`config.mk`:
```
export PLATFORM = asap7
export DESIGN_NAME = hook_rope_controller
export DESIGN_NICKNAME = d
export VERILOG_FILES = /design/src/rtl/hook_rope_controller.sv
export SDC_FILE = /design/constraint.sdc
export NUM_CORES = 1
export LEC_CHECK = 0
export ABC_AREA = 0
export BUFFER_PORTS_ARGS = -buffer_cell BUFx2_ASAP7_75t_R
export CELL_PAD_IN_SITES_DETAIL_PLACEMENT = 1
export CELL_PAD_IN_SITES_GLOBAL_PLACEMENT = 1
export CORE_ASPECT_RATIO = 1.75
export CORE_MARGIN = 1.2
export CORE_UTILIZATION = 35
export CORNER = BC
export CTS_CLUSTER_DIAMETER = 10
export DETAILED_ROUTE_END_ITERATION = 7
export PLACE_DENSITY = 0.65
export SETUP_SLACK_MARGIN = 40.0
export SLEW_MARGIN = 5
export SYNTH_ARGS = -nofsm -noshare
export SYNTH_HDL_FRONTEND = slang
export SYNTH_SLANG_ARGS = --single-unit
```
`constraint.sdc`:
```
# times in ps, capacitances in fF
create_clock -name clk -period 570 [get_ports clk]
set_input_delay 114 -clock clk [delete_from_list [all_inputs] [get_ports clk]]
set_output_delay 114 -clock clk [all_outputs]
set_load 0.5 [all_outputs]
```
`src/rtl/hook_rope_controller.sv`:
```
`default_nettype none
// ============================================================================
// Module      : hook_rope_controller
// Description : Gold Miner claw rope endpoint generator. A SWING/EXTEND/RETRACT
//               state machine, advanced by the per-frame tick, maintains an
//               angle index and a rope length. The endpoint is computed from
//               them through a Q7 cos/sin table and registered.
// Revision    : 1.0 - initial release
// ----------------------------------------------------------------------------
// Ports:
//   clk          in   system clock
//   resetN       in   asynchronous active-low reset
//   startOfFrame in   one-cycle pulse per VGA frame
//   fire         in   launch request (level or pulse)
//   collision    in   hook tip hit an object or the screen border
//   weight       in   [2:0] weight of the caught object, unsigned
//   x_end        out  [10:0] signed rope endpoint x
//   y_end        out  [10:0] signed rope endpoint y
//   state_out    out  [1:0] 00 SWING, 01 EXTEND, 10 RETRACT
//   retract_done out  one-cycle pulse when the rope is back at MIN_LEN
//   caught       out  valid with retract_done: 1 = retract caused by collision
// ============================================================================
module hook_rope_controller #(
  parameter int X_START       = 300,
  parameter int Y_START       = 0,
  parameter int MIN_LEN       = 20,
  parameter int MAX_LEN       = 400,
  parameter int EXTEND_SPEED  = 4,
  parameter int RETRACT_SPEED = 8,
  parameter int SWING_DIV     = 2
) (
  input  logic               clk,
  input  logic               resetN,
  input  logic               startOfFrame,
  input  logic               fire,
  input  logic               collision,
  input  logic [2:0]         weight,
  output logic signed [10:0] x_end,
  output logic signed [10:0] y_end,
  output logic [1:0]         state_out,
  output logic               retract_done,
  output logic               caught
);

  localparam int             DIV_W     = (SWING_DIV > 1) ? $clog2(SWING_DIV) : 1;
  localparam logic [DIV_W-1:0] DIV_LAST = DIV_W'(SWING_DIV - 1);
  localparam logic [8:0]     MIN_LEN_V = 9'(MIN_LEN);
  localparam logic [8:0]     MAX_LEN_V = 9'(MAX_LEN);
  localparam logic [10:0]    X_RESET   = 11'(X_START);
  localparam logic [10:0]    Y_RESET   = 11'(Y_START + MIN_LEN);

  typedef enum logic [1:0] {
    ST_SWING   = 2'b00,
    ST_EXTEND  = 2'b01,
    ST_RETRACT = 2'b10
  } state_e;

  state_e             state_q, state_d;
  logic [3:0]         idx_q, idx_d;
  logic               dir_up_q, dir_up_d;
  logic [DIV_W-1:0]   div_q, div_d;
  logic [8:0]         len_q, len_d;
  logic               caught_q, caught_d;
  logic               retract_done_q, retract_done_d;
  logic signed [10:0] x_end_q, x_end_d;
  logic signed [10:0] y_end_q, y_end_d;

  logic signed [8:0]  cos_v, sin_v;
  logic signed [17:0] prod_x, prod_y;
  logic [9:0]         len_grow;
  logic [8:0]         step;

  // Q7 trig table, angle = 10 + 20*idx degrees, y axis pointing down.
  function automatic logic signed [8:0] cos_q7(input logic [3:0] i);
    case (i)
      4'd0:    cos_q7 = 9'sd126;
      4'd1:    cos_q7 = 9'sd111;
      4'd2:    cos_q7 = 9'sd82;
      4'd3:    cos_q7 = 9'sd44;
      4'd4:    cos_q7 = 9'sd0;
      4'd5:    cos_q7 = -9'sd44;
      4'd6:    cos_q7 = -9'sd82;
      4'd7:    cos_q7 = -9'sd111;
      4'd8:    cos_q7 = -9'sd126;
      default: cos_q7 = 9'sd0;
    endcase
  endfunction

  function automatic logic signed [8:0] sin_q7(input logic [3:0] i);
    case (i)
      4'd0, 4'd8: sin_q7 = 9'sd22;
      4'd1, 4'd7: sin_q7 = 9'sd64;
      4'd2, 4'd6: sin_q7 = 9'sd98;
      4'd3, 4'd5: sin_q7 = 9'sd120;
      4'd4:       sin_q7 = 9'sd128;
      default:    sin_q7 = 9'sd0;
    endcase
  endfunction

  always_comb begin
    state_d        = state_q;
    idx_d          = idx_q;
    dir_up_d       = dir_up_q;
    div_d          = div_q;
    len_d          = len_q;
    caught_d       = caught_q;
    retract_done_d = 1'b0;

    len_grow = {1'b0, len_q} + 10'(EXTEND_SPEED);
    // Heavier loads retract slower, but never stall completely.
    if ({6'd0, weight} < 9'(RETRACT_SPEED)) begin
      step = 9'(RETRACT_SPEED) - {6'd0, weight};
    end else begin
      step = 9'd1;
    end

    case (state_q)
      ST_SWING: begin
        // A launch takes precedence over an angle step in the same cycle.
        if (fire) begin
          state_d  = ST_EXTEND;
          caught_d = 1'b0;
        end else if (startOfFrame) begin
          if (div_q == DIV_LAST) begin
            div_d = '0;
            if (dir_up_q) begin
              idx_d = idx_q + 4'd1;
              if (idx_q == 4'd7) dir_up_d = 1'b0;
            end else begin
              idx_d = idx_q - 4'd1;
              if (idx_q == 4'd1) dir_up_d = 1'b1;
            end
          end else begin
            div_d = div_q + 1'b1;
          end
        end
      end
      ST_EXTEND: begin
        if (collision) begin
          state_d  = ST_RETRACT;
          caught_d = 1'b1;
        end else if (startOfFrame) begin
          if (len_grow >= {1'b0, MAX_LEN_V}) begin
            len_d    = MAX_LEN_V;
            state_d  = ST_RETRACT;
            caught_d = 1'b0;
          end else begin
            len_d = len_grow[8:0];
          end
        end
      end
      ST_RETRACT: begin
        if (startOfFrame) begin
          if ({1'b0, len_q} <= ({1'b0, MIN_LEN_V} + {1'b0, step})) begin
            len_d          = MIN_LEN_V;
            state_d        = ST_SWING;
            retract_done_d = 1'b1;
          end else begin
            len_d = len_q - step;
          end
        end
      end
      default: begin
        state_d = ST_SWING;
      end
    endcase

    // Endpoint follows the current len/idx registers, hence one cycle behind.
    cos_v   = cos_q7(idx_q);
    sin_v   = sin_q7(idx_q);
    prod_x  = $signed({9'd0, len_q}) * $signed({{9{cos_v[8]}}, cos_v});
    prod_y  = $signed({9'd0, len_q}) * $signed({{9{sin_v[8]}}, sin_v});
    // Bits [17:7] are the arithmetic >>>7 result (floor toward -inf).
    x_end_d = $signed(X_RESET + prod_x[17:7]);
    y_end_d = $signed(11'(Y_START) + prod_y[17:7]);
  end

  always_ff @(posedge clk or negedge resetN) begin
    if (!resetN) begin
      state_q        <= ST_SWING;
      idx_q          <= 4'd4;
      dir_up_q       <= 1'b1;
      div_q          <= '0;
      len_q          <= MIN_LEN_V;
      caught_q       <= 1'b0;
      retract_done_q <= 1'b0;
      x_end_q        <= $signed(X_RESET);
      y_end_q        <= $signed(Y_RESET);
    end else begin
      state_q        <= state_d;
      idx_q          <= idx_d;
      dir_up_q       <= dir_up_d;
      div_q          <= div_d;
      len_q          <= len_d;
      caught_q       <= caught_d;
      retract_done_q <= retract_done_d;
      x_end_q        <= x_end_d;
      y_end_q        <= y_end_d;
    end
  end

  assign x_end        = x_end_q;
  assign y_end        = y_end_q;
  assign state_out    = state_q;
  assign retract_done = retract_done_q;
  assign caught       = caught_q;

endmodule
`default_nettype wire

```
# == Yosys cells after proc, flatten, opt, wreduce, memory -nomap -nowiden ==
# Memories as Yosys holds them, arrays and structs flattened.
# Index checks and enable logic that the tools add are counted.
# word_totals
n_memories,2
wordCells,69
output_inout_bits,26
mem_bits_ro,256
register_bits,41
# memory_table
name,words,width,rd,rd_ports_with_merged_regs,write_ports,line_no,source
(name not given),16,9,1,0,0,75,case (i)
(name not given),16,7,1,0,0,90,case (i)
# classes
n_mux,26
order_cmp,2
n_eq_ne,11
bitwise,1
multipliers,2
n_reduce_logical,8
addsub,8
# op_table
cell,count
9-bit two-way mux,5
10-bit by 9-bit multiplier with 18-bit output,2
9-bit one-hot mux with 2 select lines,1
2-bit two-way mux,6
4-bit AND reduction,3
9-bit by 11-bit adder with 11-bit output (first input constant),1
1-bit two-way mux,11
5-bit by 9-bit adder with 10-bit output (first input constant),1
9-bit by 3-bit adder with 10-bit output (second input constant),1
10-bit by 9-bit >= comparator with 1-bit output (second input constant),1
9-bit by 10-bit <= comparator with 1-bit output,1
2-bit inequality test (second input constant),5
9-bit subtractor,1
3-bit inequality test (second input constant),2
2-bit one-hot mux with 3 select lines,1
5-bit AND reduction,1
4-bit by 3-bit subtractor with 5-bit output (first input constant),1
4-bit by 1-bit adder with 4-bit output (second input constant),1
4-bit by 1-bit equality test with 1-bit output (second input constant),1
4-bit by 3-bit equality test with 1-bit output (second input constant),1
4-bit two-way mux,1
2-bit nonzero test,2
4-bit by 1-bit subtractor with 4-bit output (second input constant),1
3-bit AND reduction,1
6 further kinds,6

# == Longest topological paths before layout ==
# Gate-level depths: netlist of the first run.
# depth
ltp_word,6
ltp_mapped,28
mapped_depth_nobuf,25

# == Least setup slack after synthesis of the first run ==
# Ideal clock, no wire load.
# synth_path
path_kind,register to register
startpoint,register idx_q[3]
endpoint,register x_end_q[8] (netlist: x_end[8])
path_slack_ps,-75.3
path_stages_with_launch,25
setup_time_ps,14.7
arrival_time_ps,630.7
path_buffers,5
path_cell_list,DFFASRHQNx1 > BUFx2 > BUFx2 > BUFx2 > BUFx2 > AND3x1 > FAx1 > FAx1 > OA211x2 > OR3x1 > AND2x2 > MAJx2 > AO32x1 > FAx1 > OR2x2 > BUFx2 > FAx1 > INVx1 > XNOR2x2 > XNOR2x2 > NAND2x1 > AND2x2 > OR2x2 > AND3x2 > XNOR2x2
# synth_via
elab_chain_len,3
# synth_lines
item,line_no,source
from (decl),59,"logic [3:0] idx_q, idx_d;"
from (signal assigned),191,idx_q <= idx_d;
memory 16 x 9 bit,n/a,
10-bit by 9-bit multiplier with 18-bit output,171,"prod_x = $signed({9'd0, len_q}) * $signed({{9{cos_v[8]}}, cos_v});"
9-bit by 11-bit adder with 11-bit output,174,x_end_d = $signed(X_RESET + prod_x[17:7]);
net x_end_d[8],65,"logic signed [10:0] x_end_q, x_end_d;"
to (signal assigned),187,x_end_q <= $signed(X_RESET);
to (signal assigned),197,x_end_q <= x_end_d;
to (decl),65,
# The timed path passes the listed nets, and every way through them passes these cells.
# A chain may end at the register's enable or synchronous reset.

# == Worst setup path after layout of the first run ==
# layout_path
startpoint,register idx_q[1]
endpoint,register x_end_q[8] (netlist: x_end[8])
# The elaborated chain is that of the path after synthesis.

==> results.py, run 1 <==
metrics = {
    "timing": {
        "rsz0062_at_grt": "true",
        "setup-violations-final": 6,
        "slew_viol_final": 0,
        "maxClockFrequency_mhz": 1663,
        "finalCritPeriodShare_pct": 105.5,
        "max_slew_margin_pct": 47.64,
        "fin_ws_ps": -31.28,
        "min_period_ps": 601.3,
        "finClkSkew_ps": 3.331,
        "worst_pin_slew_ps": 167.5,
        "finalHoldViolations": 0,
    },
    "logic_synthesis": {
        "ys_top_cells_by_count": "INVx1, XNOR2x2, FAx1",
        "ys_seq_area_share_pct": 15.96,
        "yosysTopAreaCell": "DFFASRHQNx1",
        "ys_types": 47,
        "yosys_warnings": 1,
        "synth_area_um2": 92.63,
        "synth_ff_type": "DFFASRHQNx1",
        "synth_top_area_share_pct": 15.96,
        "synthCells": 768,
        "synth.most_common_cell": "INVx1",
        "synth_seq_cells": 39,
        "avgSynthCellArea_um2": 0.1206,
        "async_reset_ff_share_pct": 100.0,
        "synth_top_cells_by_area": "DFFASRHQNx1, FAx1, XNOR2x2",
    },
    "layout": {
        "final_nets": 985,
        "postLayoutCoreUtil_pct": 42.15,
        "final_layout_size_suffix_gt1_share_pct": 44.42,
        "instances_no_fill": 1081,
        "diodes": 0,
        "areaGrowthSynthToFinish_pct": 18.45,
    },
    "cts": {
        "cts_buffers": 5,
        "clk_path_buf_depth": 2,
        "cts_tree": "done",
        "cts.sinks": 39,
        "clk_root_buffer_cell": "BUFx8",
        "clkLatencyLatePin_ps": 40,
        "cts_hold_buffers": 0,
        "h-tree-depth": 2,
        "clkTransAtPathRegs_ps": 15,
    },
    "grt": {
        "grt_use_total_pct": 7.534,
        "grt_pass1_wl_um": 3365,
        "grt_start_max_net_pins": 40,
        "use_m2_pct": 13.94,
        "grtUsagem3_pct": 19.25,
        "grt_util_m4_pct": 1.206,
        "top_usage_layer": "M3",
        "grt_pass1_vias": 6854,
        "grt_overflow": 0,
    },
    "outcome": {
        "failed_checks": "negative setup slack",
        "outcome": "finished with violations",
    },
    "placement": {
        "portBuffers": 31,
        "place_inst": 1050,
        "dp.final_hpwl_um": 1673,
        "gp_routability_congestion": 0.5897,
        "place_ws_ps": -40.39,
    },
    "hold_path": {
        "hold_class": "flop to flop",
    },
    "worst_setup_path": {
        "crit_arrival_ps": 626,
        "end_kind": "flop",
        "cp-start-kind": "flop",
        "critPathMaxFanout": 5,
        "required_ps": 595,
        "critPathKind": "flop to flop",
    },
    "die": {
        "pin_count": 34,
        "start_util_pct": 35.58,
        "fp.dieH_um": 23.92,
        "die_area_um2": 351.6,
        "core_area_um2": 260.3,
        "die_w_um": 14.70,
        "rows": 79,
    },
    "route": {
        "totalWireLength_um": 2077,
        "wl_per_cell_um": 1.921,
        "drt_iter0_markers": 121,
        "via_count": 6678,
        "drc": 0,
        "dr.pass1.iters": 4,
        "viasPerCell": 6.178,
        "drtAntennaViolNets": 0,
    },
    "job": {
        "cap_violations": 0,
    },
}
[path summary, 6_finish.rpt]
path,from,to,slack (ps),cells past startpoint
worst max-delay path,idx_q[1],x_end[8],-31,25
worst min register to register,caught,caught,49,2
worst min-delay path,caught,caught,49,2
min in group asynchronous,resetN,y_end[5],100,1
worst max register to register,idx_q[1],x_end[8],-31,25
max in group asynchronous,resetN,len_q[2],397,1
[state kept, by name, summed over array words and instances (netlist names)]
name and flops:
x_end 11, len_q 9, y_end 9, idx_q 4
state_out 2, caught 1, dir_up_q 1, div_q 1
retract_done 1
[logic make-up (layout without fill, tap and decap cells)]
group / Yosys count / count (layout) / share of synthesized area, %
other cells: 2 / 41 / 0.09444
xor+xnor: 104 / 104 / 18.20
flops: 39 / 39 / 15.96
simple gates: 240 / 240 / 23.72
compound gates: 136 / 136 / 16.48
buf+inv: 168 / 284 / 10.03
fa+ha+maj: 79 / 79 / 15.52
[through the flow]
| stage | setup TNS, ps | hold slack, ps | cell area (um^2) |
|---|---|---|---|
| floorplan | -127.0 | 44.88 | 94.61 |
| global placement | -136.5 | 47.06 | 106.3 |
| detailed placement | -180.7 | 47.45 | 106.3 |
| CTS | -128.2 | 48.91 | 109.4 |
| global route | -258.5 | 50.15 | 109.7 |
| finish | -133.7 | 49.02 | 109.7 |
[placed cells by master, fill, tap and decap left out, drive strengths merged, types with 25 or more instances in the layout]
cell type,n
AO21,45
AND3,48
OR3,28
OA21,25
OR2,41
NAND2,29
FA,55
INV,129
AND2,34
BUF,155
XNOR2,68
DFFASRHQN,39
XOR2,36
TIEHI,39
NOR2,50
[metal layers]
layer	routed length (um)	vias to the layer above
M6	0	0
M1	-	2594
M4	81	26
M7	0	-
M3	1264	194
M5	30	0
M2	700	3864
[worst max-delay path, stage by stage (launching register included)]
cell         delay (ps)
DFFASRHQNx1          56
BUFx3                25
OA21x2               17
OA21x2               21
BUFx6f               15
NOR2x2                8
FAx1                 36
INVx1                16
FAx1                 45
XOR2x2               33
FAx1                 39
INVx1                10
MAJx2                20
AO32x1               26
FAx1                 21
OR2x2                23
FAx1                 13
INVx1                16
AO21x1               15
AO21x1               16
OAI21x1              11
AO21x1               17
AO21x1               15
XNOR2x2              21
AND3x2               25
XNOR2x2              22
[cell type report]
type / instances / area, um^2
fill: 1764 / 150.6
multi-input combinational: 559 / 68.58
sequential: 39 / 14.78
timing repair buffer: 150 / 13.19
inverter: 126 / 5.599
tap: 158 / 4.607
tie: 41 / 1.793
clock buffer: 5 / 0.8748
clock inverter: 3 / 0.2770
[repair_timing]
action / in CTS / in global routing
pin swaps: 25 / 13
setup endpoints to repair: 11 / 12
setup buffers: 20 / 3
resized for setup: 5 / 1
Power of run 1 is not shown: default switching activity piles up to over one toggle a cycle in this logic, so the estimate is an artifact.
==> run 2, diff against run 1 <==
--- a/config.mk
+++ b/config.mk
@@ -11,11 +11,11 @@
 export CELL_PAD_IN_SITES_GLOBAL_PLACEMENT = 1
 export CORE_ASPECT_RATIO = 1.75
 export CORE_MARGIN = 1.2
-export CORE_UTILIZATION = 35
+export CORE_UTILIZATION = 40
 export CORNER = BC
 export CTS_CLUSTER_DIAMETER = 10
 export DETAILED_ROUTE_END_ITERATION = 7
-export PLACE_DENSITY = 0.65
+export PLACE_DENSITY = 0.72
 export SETUP_SLACK_MARGIN = 40.0
 export SLEW_MARGIN = 5
 export SYNTH_ARGS = -nofsm -noshare
==> results.py, run 2 (same netlist as run 1, synthesis figures left out) <==
metrics = {
    "worst_setup_path": {
        "startpoint": "idx_q[2]",
        "crit_path_max_incr_delay_ps": 58,
        "r2r-end": "x_end[9]",
        "r2r_cells": 25,
        "cp_slowest_cell": "DFFASRHQNx1",
        "cp-start-kind": "flop",
        "required_ps": 602,
        "cpLargestDelayFamily": "compound AO/OA/AOI/OAI gates",
        "end_kind": "flop",
        "crit_arrival_ps": 620,
        "r2r_start": "idx_q[2]",
        "critPathMaxFanout": 6,
        "path_buf_inv": 3,
        "rrSetupSlack_ps": -19,
        "critPathKind": "flop to flop",
    },
    "route": {
        "routed-wl-m3_um": 1232,
        "drt_iter0_markers": 127,
        "wl_m4_um": 108,
        "dr.pass1.iters": 3,
        "viasPerCell": 6.255,
        "drc": 0,
        "via_count": 6743,
        "totalWireLength_um": 2033,
        "drtAntennaViolNets": 0,
        "wl_per_cell_um": 1.886,
        "route.layer.m2.wl_um": 648,
    },
    "grt": {
        "grt_pass1_vias": 6806,
        "grt_pass1_wl_um": 3255,
        "grt_overflow": 0,
        "grt_start_max_net_pins": 40,
        "grt_use_total_pct": 8.091,
    },
    "die": {
        "fp.dieH_um": 22.53,
        "core_area_um2": 228.7,
        "die_w_um": 13.90,
        "pin_count": 34,
        "rows": 74,
        "die_area_um2": 313.2,
        "start_util_pct": 40.50,
    },
    "cts": {
        "h-tree-depth": 2,
        "cts_hold_buffers": 0,
        "clkLatencyLatePin_ps": 46,
        "clk_root_buffer_cell": "BUFx4",
        "clkTransAtPathRegs_ps": 21,
        "cts.sinks": 39,
        "clk_path_buf_depth": 2,
        "cts_buffers": 5,
        "cts_tree": "done",
    },
    "outcome": {
        "outcome": "finished with violations",
        "failed_checks": "negative setup slack",
    },
    "placement": {
        "gp_routability_congestion": 0.5764,
        "dp.final_hpwl_um": 1626,
        "portBuffers": 31,
    },
    "layout": {
        "layout_common_cells": "INVx1, BUFx3, XNOR2x2",
        "final_layout_size_suffix_gt1_share_pct": 45.05,
        "areaGrowthSynthToFinish_pct": 18.78,
        "diodes": 0,
        "largest_reg_flops": 11,
        "final_common_cell": "INVx1",
        "final_nets": 992,
        "postLayoutCoreUtil_pct": 48.10,
    },
    "timing": {
        "finClkSkew_ps": 3.484,
        "min_period_ps": 588.6,
        "rsz0062_at_grt": "true",
        "slew_viol_final": 0,
        "max_slew_margin_pct": 49.50,
        "finalCritPeriodShare_pct": 103.3,
        "setup-violations-final": 5,
        "maxClockFrequency_mhz": 1699,
        "finalHoldViolations": 0,
        "worst_pin_slew_ps": 161.6,
        "fin_ws_ps": -18.57,
    },
    "hold_path": {
        "hold_class": "flop to flop",
        "hold_start": "caught",
        "hold_end": "caught",
        "whs_path_depth": 2,
    },
    "job": {
        "cap_violations": 0,
    },
}
-- run 2: cell count changes in the layout (fill, tap and decap cells not counted), moves of 2 or more --
cell / change
BUFx3: +7
BUFx4: +5
BUFx8: -5
AND3x4: +2
INVx4: +2
-- run 2: per-layer routing --
metal	global-route usage [%]	up-vias	share of wire (%)
M4	1.225	26	5.3
M7	0	-	0
M1	-	2603	-
M3	20.62	200	61
M6	0	0	0
M5	1.997	0	2.1
M2	14.55	3914	32
-- run 2: per-stage QoR --
step | instances | setup slack (ps) | hold slack (ps) | area (um^2) | TNS [ps]
2_1_floorplan | 807 | -33.71 | 44.88 | 94.61 | -127.0
3_3_place_gp | 1039 | -34.28 | 46.73 | 105.9 | -145.3
3_5_place_dp | 1039 | -42.16 | 47.77 | 105.9 | -190.3
4_1_cts | 1067 | -21.12 | 48.18 | 108.8 | -88.70
5_1_grt | 1078 | -40.00 | 51.85 | 110.0 | -187.1
6_report | 1078 | -18.57 | 48.22 | 110.0 | -81.76
-- run 2: worst max path at each step --
stage | end | slack (ps) | depth (start not counted)
floorplan | x_end[8] | -34 | 25
global placement | x_end[8] | -34 | 23
detailed placement | x_end[8] | -42 | 23
CTS | x_end[9] | -21 | 26
global route | x_end[9] | -40 | 26
finish | x_end[9] | -19 | 25
-- run 2: final cells by class --
class                      count  area, um^2
timing repair buffer         157       13.81
tap                          148       4.316
clock buffer                   5      0.5103
clock inverter                 3      0.2770
tie                           41       1.793
fill                        1606       118.7
multi-input combinational    559       68.93
inverter                     126       5.599
sequential                    39       14.78
-- run 2: worst reg2reg max path, delay by kind of cell (launching register included) --
kind                       cells  stage delay, ps
AOI/OAI and AO/OA              8             154
xor gates and xnor gates       2              36
adders and majority gates      5             136
buffers and inverters          3              57
DFF                            1              58
and+or+nand+nor                7             134
-- run 2: what timing repair did --
item | in CTS | in global routing
pin swaps | 26 | 27
resized for setup | 5 | 2
gates cloned | 0 | 0
endpoints found under the hold margin | 0 | 0
setup endpoints to repair | 11 | 11
setup buffers | 20 | 11
Power of run 2 is left out for the same reason.
==> run 3, diff against run 2 <==
--- a/config.mk
+++ b/config.mk
@@ -15,7 +15,7 @@
 export CORNER = BC
 export CTS_CLUSTER_DIAMETER = 10
 export DETAILED_ROUTE_END_ITERATION = 7
-export PLACE_DENSITY = 0.72
+export PLACE_DENSITY = 0.7
 export SETUP_SLACK_MARGIN = 40.0
 export SLEW_MARGIN = 5
 export SYNTH_ARGS = -nofsm -noshare
==> constraint.sdc (replaced) <==
# times in ps, capacitances in fF
create_clock -name clk -period 545 [get_ports clk]
set_input_delay 109 -clock clk [delete_from_list [all_inputs] [get_ports clk]]
set_output_delay 109 -clock clk [all_outputs]
set_load 0.5 [all_outputs]
==> results.py, run 3 (same netlist as run 1, synthesis figures left out) <==
metrics = {
    "outcome": {
        "outcome": "finished with violations",
        "failed_checks": "negative setup slack",
    },
    "route": {
        "drc": 0,
        "drt_iter0_markers": 91,
        "maxUsedRoutingLayer": "M5",
        "wl_m4_um": 101,
        "viasPerCell": 6.376,
        "via_count": 6950,
        "dr.pass1.iters": 4,
        "totalWireLength_um": 2120,
        "route.layer.m2.wl_um": 662,
        "wl_per_cell_um": 1.945,
        "drtAntennaViolNets": 0,
        "routed-wl-m3_um": 1298,
    },
    "die": {
        "die_area_um2": 313.2,
        "core_area_um2": 228.7,
        "rows": 74,
        "fp.dieH_um": 22.53,
        "start_util_pct": 40.50,
        "die_w_um": 13.90,
        "pin_count": 34,
    },
    "grt": {
        "grt_overflow": 0,
        "grt_start_max_net_pins": 40,
        "grt_pass1_wl_um": 3466,
        "grt_pass1_vias": 7103,
        "grt_use_total_pct": 8.576,
    },
    "layout": {
        "stdcell_area_um2": 111.5,
        "areaGrowthSynthToFinish_pct": 20.38,
        "layout_common_cells": "BUFx3, INVx1, XNOR2x2",
        "largest_reg_flops": 11,
        "final_layout_size_suffix_gt1_share_pct": 45.97,
        "fillers": 1669,
        "instances_no_fill": 1090,
        "final_nets": 1004,
        "final_common_cell": "BUFx3",
        "diodes": 0,
    },
    "timing": {
        "finalCritPeriodShare_pct": 109.5,
        "max_slew_margin_pct": 51.81,
        "rsz0062_at_grt": "true",
        "finClkSkew_ps": 3.449,
        "setup-violations-final": 7,
        "finalHoldViolations": 0,
        "min_period_ps": 596.7,
        "slew_viol_final": 0,
        "maxClockFrequency_mhz": 1676,
        "tns_ps": -272.8,
        "fin_ws_ps": -51.72,
        "worst_pin_slew_ps": 154.2,
    },
    "cts": {
        "cts.sinks": 39,
        "clk_path_buf_depth": 2,
        "clkLatencyLatePin_ps": 46,
        "h-tree-depth": 2,
        "cts_hold_buffers": 0,
        "clkTransAtPathRegs_ps": 21,
        "clk_root_buffer_cell": "BUFx4",
        "cts_buffers": 5,
        "cts_tree": "done",
    },
    "worst_setup_path": {
        "crit_path_max_incr_delay_ps": 58,
        "crit_arrival_ps": 629,
        "cp-start-kind": "flop",
        "cpLargestDelayFamily": "adder cells",
        "cp_slowest_cell": "DFFASRHQNx1",
        "path_buf_inv": 5,
        "end_kind": "flop",
        "critPathKind": "flop to flop",
        "critPathMaxFanout": 5,
        "cp_common_cell": "FAx1",
        "required_ps": 577,
    },
    "placement": {
        "portBuffers": 31,
        "gp_routability_congestion": 0.5728,
        "placed_area_um2": 107.1,
        "place_inst": 1050,
        "dp.final_hpwl_um": 1742,
    },
    "job": {
        "cap_violations": 0,
    },
    "hold_path": {
        "hold_class": "flop to flop",
    },
}
## run 3: changes by cell type in the layout (fill, tap and decap cells not counted), sizes merged
cell / change
BUF: +12
## run 3: worst min-delay path, stage by stage, from the launching register on
cell	delay (ps)
DFFASRHQNx1	41
INVx1	7
AO32x1	14
## run 3: path summary, 6_finish.rpt
path                       endpoint  startpoint  cells past startpoint  slack [ps]
max                        x_end[9]    idx_q[1]                     26         -52
min                          caught      caught                      2          48
max reg2reg                x_end[9]    idx_q[1]                     26         -52
min reg2reg                  caught      caught                      2          48
max in group asynchronous  dir_up_q      resetN                      1         394
min in group asynchronous  x_end[1]      resetN                      1          88
## run 3: metrics by stage
step	util [%]	worst slack (ps)	hold slack [ps]
finish	48.75	-51.72	48.11
global route	48.75	-72.51	50.07
CTS	47.89	-49.43	47.86
detailed placement	46.84	-61.48	47.34
global placement	46.84	-52.94	46.06
floorplan	-	-57.93	44.88
## run 3: layer usage
layer  track usage [%]  up-vias
M1                   -     2628
M2               15.30     4042
M3               21.91      249
M4               1.553       31
M5               1.946        0
M6                   0        0
M7                   0        -
## run 3: final cells by class
class / instances / area (um^2) / share of cell area [%]
multi-input cells: 559 / 69.09 / 61.96
repair buffers: 169 / 15.15 / 13.59
flip-flops and latches: 39 / 14.78 / 13.26
inverters: 126 / 5.628 / 5.047
well taps: 148 / 4.316 / 3.870
tie cells: 41 / 1.793 / 1.608
clock buffers: 5 / 0.5103 / 0.4576
clock inverters: 3 / 0.2333 / 0.2092
## run 3: what timing repair did
| item | 4_1_cts | 5_1_grt |
|---|---|---|
| resized for setup | 2 | 12 |
| setup endpoints to repair | 11 | 13 |
| setup buffers | 18 | 14 |
| pin swaps | 14 | 34 |
Power of run 3 is left out for the same reason.
